### src/rtl/thresh_monitor.sv
// Threshold comparator with registered eq/grt flags, persistence-filtered alarm FSM and saturating rise counter.
// Define THRESH_MONITOR_HYST_EN to require x < thr_q - HYST for alarm release.
module thresh_monitor #(
    parameter int WIDTH        = 8,
    parameter int THRESH_RESET = 159,
    parameter int PERSIST      = 4,
    parameter int CNT_W        = 8,
    parameter int HYST         = 8
) (
    input  logic             clk,
    input  logic             reset,
    input  logic             x_valid,
    input  logic [WIDTH-1:0] x,
    input  logic             thr_load,
    input  logic [WIDTH-1:0] thr_in,
    output logic [WIDTH-1:0] thr_q,
    output logic             eq_result,
    output logic             grt_result,
    output logic             alarm,
    output logic             rise_pulse,
    output logic [CNT_W-1:0] event_count
);

    typedef enum logic {BELOW, ABOVE} state_t;

    localparam logic [7:0]       LP_PERSIST = 8'(PERSIST);
    localparam logic [CNT_W-1:0] LP_CNT_MAX = '1;
    localparam logic [WIDTH-1:0] LP_THR_RST = WIDTH'(THRESH_RESET);

    state_t           r_state;
    state_t           w_state_nx;
    logic [WIDTH-1:0] r_thr;
    logic             r_eq;
    logic             r_grt;
    logic [7:0]       r_pcnt;
    logic [7:0]       w_pcnt_nx;
    logic             r_pulse;
    logic             w_rise;
    logic [CNT_W-1:0] r_evt;
    logic [CNT_W-1:0] w_evt_nx;
    logic             w_grt;
    logic             w_eq;
    logic             w_rel;
    logic             w_qual;

    assign w_grt = (x > r_thr);
    assign w_eq  = (x == r_thr);

`ifdef THRESH_MONITOR_HYST_EN
    localparam logic [WIDTH-1:0] LP_HYST = WIDTH'(HYST);
    // Saturated limit of zero makes release impossible when thr < HYST
    assign w_rel = (r_thr >= LP_HYST) && (x < (r_thr - LP_HYST));
`else
    assign w_rel = !w_grt;
`endif

    assign w_qual = (r_state == BELOW) ? w_grt : w_rel;

    always_comb begin
        w_state_nx = r_state;
        w_pcnt_nx  = r_pcnt;
        w_rise     = 1'b0;
        w_evt_nx   = r_evt;
        if (thr_load) begin
            w_pcnt_nx = '0;
        end else if (x_valid) begin
            if (!w_qual) begin
                w_pcnt_nx = '0;
            end else if ((r_pcnt + 8'd1) == LP_PERSIST) begin
                w_pcnt_nx = '0;
                unique case (r_state)
                    BELOW: begin
                        w_state_nx = ABOVE;
                        w_rise     = 1'b1;
                        if (r_evt != LP_CNT_MAX)
                            w_evt_nx = r_evt + 1'b1;
                    end
                    ABOVE: w_state_nx = BELOW;
                    default: w_state_nx = BELOW;
                endcase
            end else begin
                w_pcnt_nx = r_pcnt + 8'd1;
            end
        end
    end

    always_ff @(posedge clk or posedge reset) begin
        if (reset) begin
            r_state <= BELOW;
            r_thr   <= LP_THR_RST;
            r_eq    <= 1'b0;
            r_grt   <= 1'b0;
            r_pcnt  <= '0;
            r_pulse <= 1'b0;
            r_evt   <= '0;
        end else begin
            r_state <= w_state_nx;
            r_pcnt  <= w_pcnt_nx;
            r_pulse <= w_rise;
            r_evt   <= w_evt_nx;
            if (thr_load)
                r_thr <= thr_in;
            if (x_valid) begin
                r_eq  <= w_eq;
                r_grt <= w_grt;
            end
        end
    end

    assign thr_q       = r_thr;
    assign eq_result   = r_eq;
    assign grt_result  = r_grt;
    assign alarm       = (r_state == ABOVE);
    assign rise_pulse  = r_pulse;
    assign event_count = r_evt;

endmodule

### config.mk
export PLATFORM = asap7
export DESIGN_NAME = thresh_monitor
export DESIGN_NICKNAME = d
export VERILOG_FILES = /design/src/rtl/thresh_monitor.sv
export SDC_FILE = /design/constraint.sdc
export NUM_CORES = 1
export LEC_CHECK = 0
export BUFFER_PORTS_ARGS = -buffer_cell BUFx3_ASAP7_75t_R
export CAP_MARGIN = 20
export CORE_MARGIN = 2
export CORE_UTILIZATION = 59
export CORNER = TC
export CTS_CLUSTER_SIZE = 30
export DETAILED_ROUTE_END_ITERATION = 7
export PLACE_DENSITY = 0.86
export SYNTH_ARGS = -nofsm -noshare
export SYNTH_HDL_FRONTEND = slang
export SYNTH_SLANG_ARGS = --single-unit
### constraint.sdc
# times in ps, capacitances in fF
create_clock -name clk -period 940 [get_ports clk]
set_input_delay 141 -clock clk [delete_from_list [all_inputs] [get_ports clk]]
set_output_delay 141 -clock clk [all_outputs]
set_load 2 [all_outputs]
==> run metrics, run 1 <==
CP Launch Type=input port; M2 Wirelength=169 um; CTS sink count=28; ANT nets after route=0; maxcap violations=0; Die W=10.4 um; GRT Total Usage=0.0479; Synth Warn #=1; top post-synthesis cells by count=INVx1, DFFASRHQNx1, NOR2x1; largest net degree at the start of global routing=29; P_leak=22.3 nW; CP max FO=19; WS Path Type=input port to register; Iteration-0 DRC Markers=a little under 60; IO buf count=39; class of the worst hold path=register to register; post-route setup slack=546 ps; Int Pwr=0.0452 mW; number of remaining DRC errors=0; vias post-DR=1706; WL M4=58 um; top_reg_cell synth=DFFASRHQNx1; post-cts repair resize count=0; HPWL Detailed=357 um; PwrDens=2320 nW/um2; placed inst area=29.5 um2; cts hold-fix bufs=0; Net Sw Frac=0.348; min Tclk post-route=394 ps; M3 wire len=195 um; Post-Syn Area per Cell=around 0.14 um2; Reg2Reg Depth=7; Synth cell types=33; placement-stage worst setup slack=486 ps; Die ar.=108 um2; final core occ=0.763; total power=about 0.07 mW; CTS tree=done; total CTS buffers=3; Top Ports=40; htree depth=1; grt ovf=0; core area=39.2 um2; drt total wl=about 440 um; most frequent cell after synthesis=INVx1; Tcrit/Tclk final=0.419; P&R area growth vs syn=24.3%; Final Cell Area=around 30 um2; diode count=0; routability cong.=0.519; Async SR Flop Fraction=1.00; Max Freq=2540 MHz; post-synthesis sequential area ratio=0.441; Post-Synthesis Cell Area=24.1 um2; Clk pwr share=0.250; post-CTS setup buffers=0; Clock Path Buffers=2; post-synthesis compound-gate area fraction=0.158; largest family of logic cells by synthesized area=simple AND/OR/NAND/NOR gates; Reg clk slew, reported paths=46 ps; critical path's slowest cell=INVx1; crit path DAT=426 ps; Setup-failing EPs final=0; Cell Rows=23; delay of the slowest critical-path stage=67 ps; CP Depth=7; share of layout cells above drive strength 1=0.318; crit path capture type=register; cells after synthesis=171; die height=10.4 um; VDD IR max=around 0.0011 V; simple-gate share of the synthesized area=0.233; worst-skew pair later-pin latency=52 ps; xor/xnor share of the synthesized area=0.0854; Fin. Hold Viols=0; Gate power share=0.289; vias per std cell=6.05; WP data required=~1000 ps; Yosys top cell by area=DFFASRHQNx1; outcome=finished clean; adder-cell share of the synthesized area=0.00545; clk_skew=5.17 ps; root buffer cell=BUFx2; unrepaired setup endpoints after global routing=false; Top delay family on crit path=simple AND/OR/NAND/NOR gates; critical-path cell list=BUFx3 > INVx1 > AND2x2 > AND2x4 > AND4x1 > AND4x2 > XNOR2x1; Total Neg Setup Slack=0 ps; Final Max Slew Viols=0; DR WL/cell=roughly 1.5 um; top-area cell type share of the netlist area=0.441; WHS Path Cells=1; Initial DRT Pass Iterations=2; WP buf/inv=2; worst-margin pin slew=248 ps; Synth Register Bits=28; Psw=0.0242 mW; synth top area cells=DFFASRHQNx1, XNOR2x1, INVx1; first-pass GRT wire length=~700 um; Slew HR=0.225; initial core utilization=0.614; Seq pwr share=0.461; register-to-register setup slack=563 ps; NumNets Final=approximately 260; vias in the first global route=1499
==> worst paths after layout <==
path | startpoint | end
worst max register to register | r_pcnt[0]$_DFFE_PP0P_ | event_count[5]$_DFFE_PP0P_
max in group asynchronous | reset | thr_q[4]$_DFFE_PP1P_
worst min-delay path | event_count[5]$_DFFE_PP0P_ | event_count[5]$_DFFE_PP0P_
worst max-delay path | thr_load | event_count[5]$_DFFE_PP0P_
min in group asynchronous | reset | event_count[2]$_DFFE_PP0P_
worst min register to register | event_count[5]$_DFFE_PP0P_ | event_count[5]$_DFFE_PP0P_
==> placed cells by master (no fill, tap or decap), drive strengths merged, types with 2 or more instances in the layout <==
cell type  count
AND5           2
AOI21          4
AO21           5
NAND2         10
OR4            3
XNOR2         12
OA211          2
OA21          12
AND4           4
OAI21          2
BUF           43
OR5            4
AO32           4
DFFASRHQN     28
AND2           9
OR3            5
OR2            3
INV           31
AO221          2
NOR2          14
AND3           4
TIEHI         28
==> final cells by class <==
type                       instances  area (um2)
fill                             215        9.30
tie                               28        1.22
sequential                        28        10.6
multi-input combinational        106        11.6
tap                               46        1.34
timing repair buffer              39        3.41
inverter                          31        1.36
clock buffer                       4       0.394
==> cells by family after synthesis <==
| family | count (synthesis) |
|---|---|
| XOR/XNOR | 12 |
| buffers and inverters | 36 |
| AND/OR/NAND/NOR | 59 |
| AO/OA/AOI/OAI | 34 |
| flip-flops | 28 |
| other | 1 |
| adder cells (fa/ha/maj) | 1 |
==> per-stage QoR <==
stage | hold WS, ps | cells
6_report | 59.8 | 282
5_1_grt | 62.4 | 282
2_1_floorplan | 59.5 | 198
3_5_place_dp | 62.4 | 278
3_3_place_gp | 61.7 | 278
4_1_cts | 60.5 | 282
==> sequential cells by signal, indices dropped and copies added (netlist names) <==
register	cells
event_count	8
r_pcnt	8
thr_q	8
alarm	1
eq_result	1
grt_result	1
rise_pulse	1
==> power by group through the flow <==
| stage | registers, mW | logic [mW] | clock network (mW) |
|---|---|---|---|
| final | 0.0320 | 0.0201 | 0.0173 |
| after global routing | 0.0322 | 0.0211 | 0.0181 |
| after CTS | 0.0319 | 0.0201 | 0.0173 |
| after detailed placement | 0.0330 | 0.0201 | 0 |
| after global placement | 0.0329 | 0.0198 | 0 |
| after floorplan | 0.0325 | 0.0139 | 0 |
==> metal layers <==
metal  share of wire  global-route usage
M4              0.13              0.0321
M6                 0                   0
M2              0.39               0.106
M5             0.025              0.0129
M7                 0                   0
M3              0.45              0.0844
Note: power is estimated with default switching activity, not from simulation.
==> inputs of run 2 (changes only) <==
--- a/config.mk
+++ b/config.mk
@@ -8,11 +8,11 @@
 export BUFFER_PORTS_ARGS = -buffer_cell BUFx3_ASAP7_75t_R
 export CAP_MARGIN = 20
 export CORE_MARGIN = 2
-export CORE_UTILIZATION = 59
+export CORE_UTILIZATION = 50
 export CORNER = TC
 export CTS_CLUSTER_SIZE = 30
 export DETAILED_ROUTE_END_ITERATION = 7
-export PLACE_DENSITY = 0.86
+export PLACE_DENSITY = 0.78
 export SYNTH_ARGS = -nofsm -noshare
 export SYNTH_HDL_FRONTEND = slang
 export SYNTH_SLANG_ARGS = --single-unit
==> constraint.sdc (replaced) <==
# times in ps, capacitances in fF
create_clock -name clk -period 340 [get_ports clk]
set_input_delay 51 -clock clk [delete_from_list [all_inputs] [get_ports clk]]
set_output_delay 51 -clock clk [all_outputs]
set_load 2 [all_outputs]
==> run metrics, run 2 (synthesis results as in run 1) <==
outcome=finished clean; first-pass GRT wire length=705 um (+0.43%); Max Freq=2950 MHz; total CTS buffers=3 (unchanged); Clock Path Buffers=2 (unchanged); GRT Total Usage=0.0444 (-0.00356); WS Path Type=register to register; largest net degree at the start of global routing=19 (-34%); Final Max Slew Viols=0 (unchanged); Slew HR=0.666 (+0.441); WHS=10.5 ps (-49.2 ps); grt ovf=0 (unchanged); Die W=10.9 um (+5.3%); placement-stage worst setup slack=7.18 ps (-478 ps); ANT nets after route=0 (unchanged); placed cells=298 (+7.2%); drt total wl=432 um (-0.69%); root buffer cell=BUFx2; maxcap violations=0 (unchanged); share of layout cells above drive strength 1=0.365 (+0.0473); P&R area growth vs syn=30.7%; CP Launch Type=register; Net Sw Frac=0.339 (-0.00932); Gate power share=0.324 (+0.035); delay of the slowest critical-path stage=75 ps (+8 ps); crit path DAT=374 ps (-51 ps); clk_skew=5.65 ps (+0.477 ps); Die ar.=120 um2 (+11%); P_leak=24.7 nW (+11%); HPWL Detailed=366 um (+2.7%); core area=46.3 um2 (+18%); worst-skew pair later-pin latency=52 ps (about the same); register-to-register setup slack=1 ps (-562 ps); Reg clk slew, reported paths=46 ps (about the same); unrepaired setup endpoints after global routing=true; total power=0.196 mW (+180%); vias post-DR=1780 (+4.3%); htree depth=1 (unchanged); post-CTS setup buffers=0 (unchanged); commonest non-fill, non-tap cell in the layout=BUFx3; critical path's slowest cell=DFFASRHQNx1; M2 Wirelength=167 um (-1.2%); class of the worst hold path=input port to async pin; Int Pwr=0.130 mW (+190%); initial core utilization=0.520 (-0.0935); vias per std cell=5.89 (-2.6%); diode count=0 (unchanged); M3 wire len=199 um (+2.1%); Iteration-0 DRC Markers=54 (-8.5%); post-route setup slack=1.11 ps (-545 ps); Seq pwr share=0.438 (-0.023); commonest cells after routing, fill and taps aside=BUFx3, INVx1, DFFASRHQNx1, TIEHIx1, NOR2x1; NumNets Final=273 (+6.2%); die height=10.9 um (+5.3%); CTS tree=done; crit path capture type=register; DR WL/cell=1.43 um (-7.3%); Tcrit/Tclk final=0.997; Setup-failing EPs final=0 (unchanged); worst-margin pin slew=107 ps (-141 ps); VDD IR max=0.00199 V (+74%); Fin. Hold Viols=0 (unchanged); most frequent CP cell=XNOR2x1; WL M4=32 um (-45%); Psw=0.0665 mW (+180%); routability cong.=0.527 (+1.6%); CTS sink count=28 (unchanged); Top delay family on crit path=simple AND/OR/NAND/NOR gates; vias in the first global route=1519 (+1.3%); PwrDens=6230 nW/um2 (+170%); CP max FO=8 (-11); min Tclk post-route=between 300 and 400 ps; Initial DRT Pass Iterations=2 (unchanged); WP buf/inv=0 (-2); Finished Layout Cells=302 (+7.1%); number of remaining DRC errors=0 (unchanged); IO buf count=39 (unchanged); Top Ports=40 (unchanged); critical-path cell list=XNOR2x1 > OR4x1 > OR5x1 > OA21x2 > XNOR2x1 > AND5x1 > AO221x1; Cell Rows=25 (+8.7%); WP data required=376 ps (-597 ps); Clk pwr share=0.238 (-0.012)
## run 2: changes by cell type in the layout (fill, tap and decap cells not counted), sizes merged
| cell | before | now |
|---|---|---|
| BUF | 43 | 59 |
## run 2: stage by stage
stage	TNS (ps)	utilization	area, um2
floorplan	-6.17	-	25.3
global placement	0	0.671	31.1
detailed placement	0	0.671	31.1
CTS	0	0.679	31.4
global route	-8.09	0.680	31.5
finish	0	0.680	31.5
## run 2: worst paths after layout
path / start / endpoint / cells past startpoint
max: thr_q[7]$_DFFE_PP1P_ / r_pcnt[7]$_DFFE_PP0P_ / 7
min: reset / r_pcnt[5]$_DFFE_PP0P_ / 2
max reg2reg: thr_q[7]$_DFFE_PP1P_ / r_pcnt[7]$_DFFE_PP0P_ / 7
min reg2reg: event_count[5]$_DFFE_PP0P_ / event_count[5]$_DFFE_PP0P_ / 1
max in group asynchronous: reset / thr_q[4]$_DFFE_PP1P_ / 3
min in group clk: thr_in[4] / thr_q[4]$_DFFE_PP1P_ / 2
## run 2: final cells by class
type,count,area [um2]
Clock buffer,4,0.394
Multi-Input combinational cell,106,11.6
Timing Repair Buffer,55,4.81
Tie cell,28,1.22
Tap cell,50,1.46
Fill cell,274,14.8
Sequential cell,28,10.6
Inverter,31,1.36
## run 2: metal layers
layer | vias to the layer above | GRT usage | part of all wire
M1 | 689 | - | -
M2 | 954 | 0.0985 | 0.39
M3 | 106 | 0.0818 | 0.46
M4 | 31 | 0.0142 | 0.074
M5 | 0 | 0.0227 | 0.074
M6 | 0 | 0 | 0
M7 | - | 0 | 0
## run 2: timing repair
item / CTS / global route
gates resized for setup: 0 / 1
hold buffers: 0 / 0
setup endpoints to repair: 0 / 3
## run 2: power groups by stage
stage          registers, mW  logic, mW  clock network (mW)
2_1_floorplan         0.0898     0.0384                   0
3_3_place_gp          0.0884     0.0634                   0
3_5_place_dp          0.0886     0.0638                   0
4_1_cts               0.0858     0.0640              0.0483
5_1_grt               0.0863     0.0668              0.0505
6_report              0.0858     0.0636              0.0467
## run 2: worst register-to-register path, stage by stage (launching register included)
cell         delay, ps
DFFASRHQNx1         75
XNOR2x1             30
OR4x1               45
OR5x1               46
OA21x2              28
XNOR2x1             32
AND5x1              48
AO221x1             21
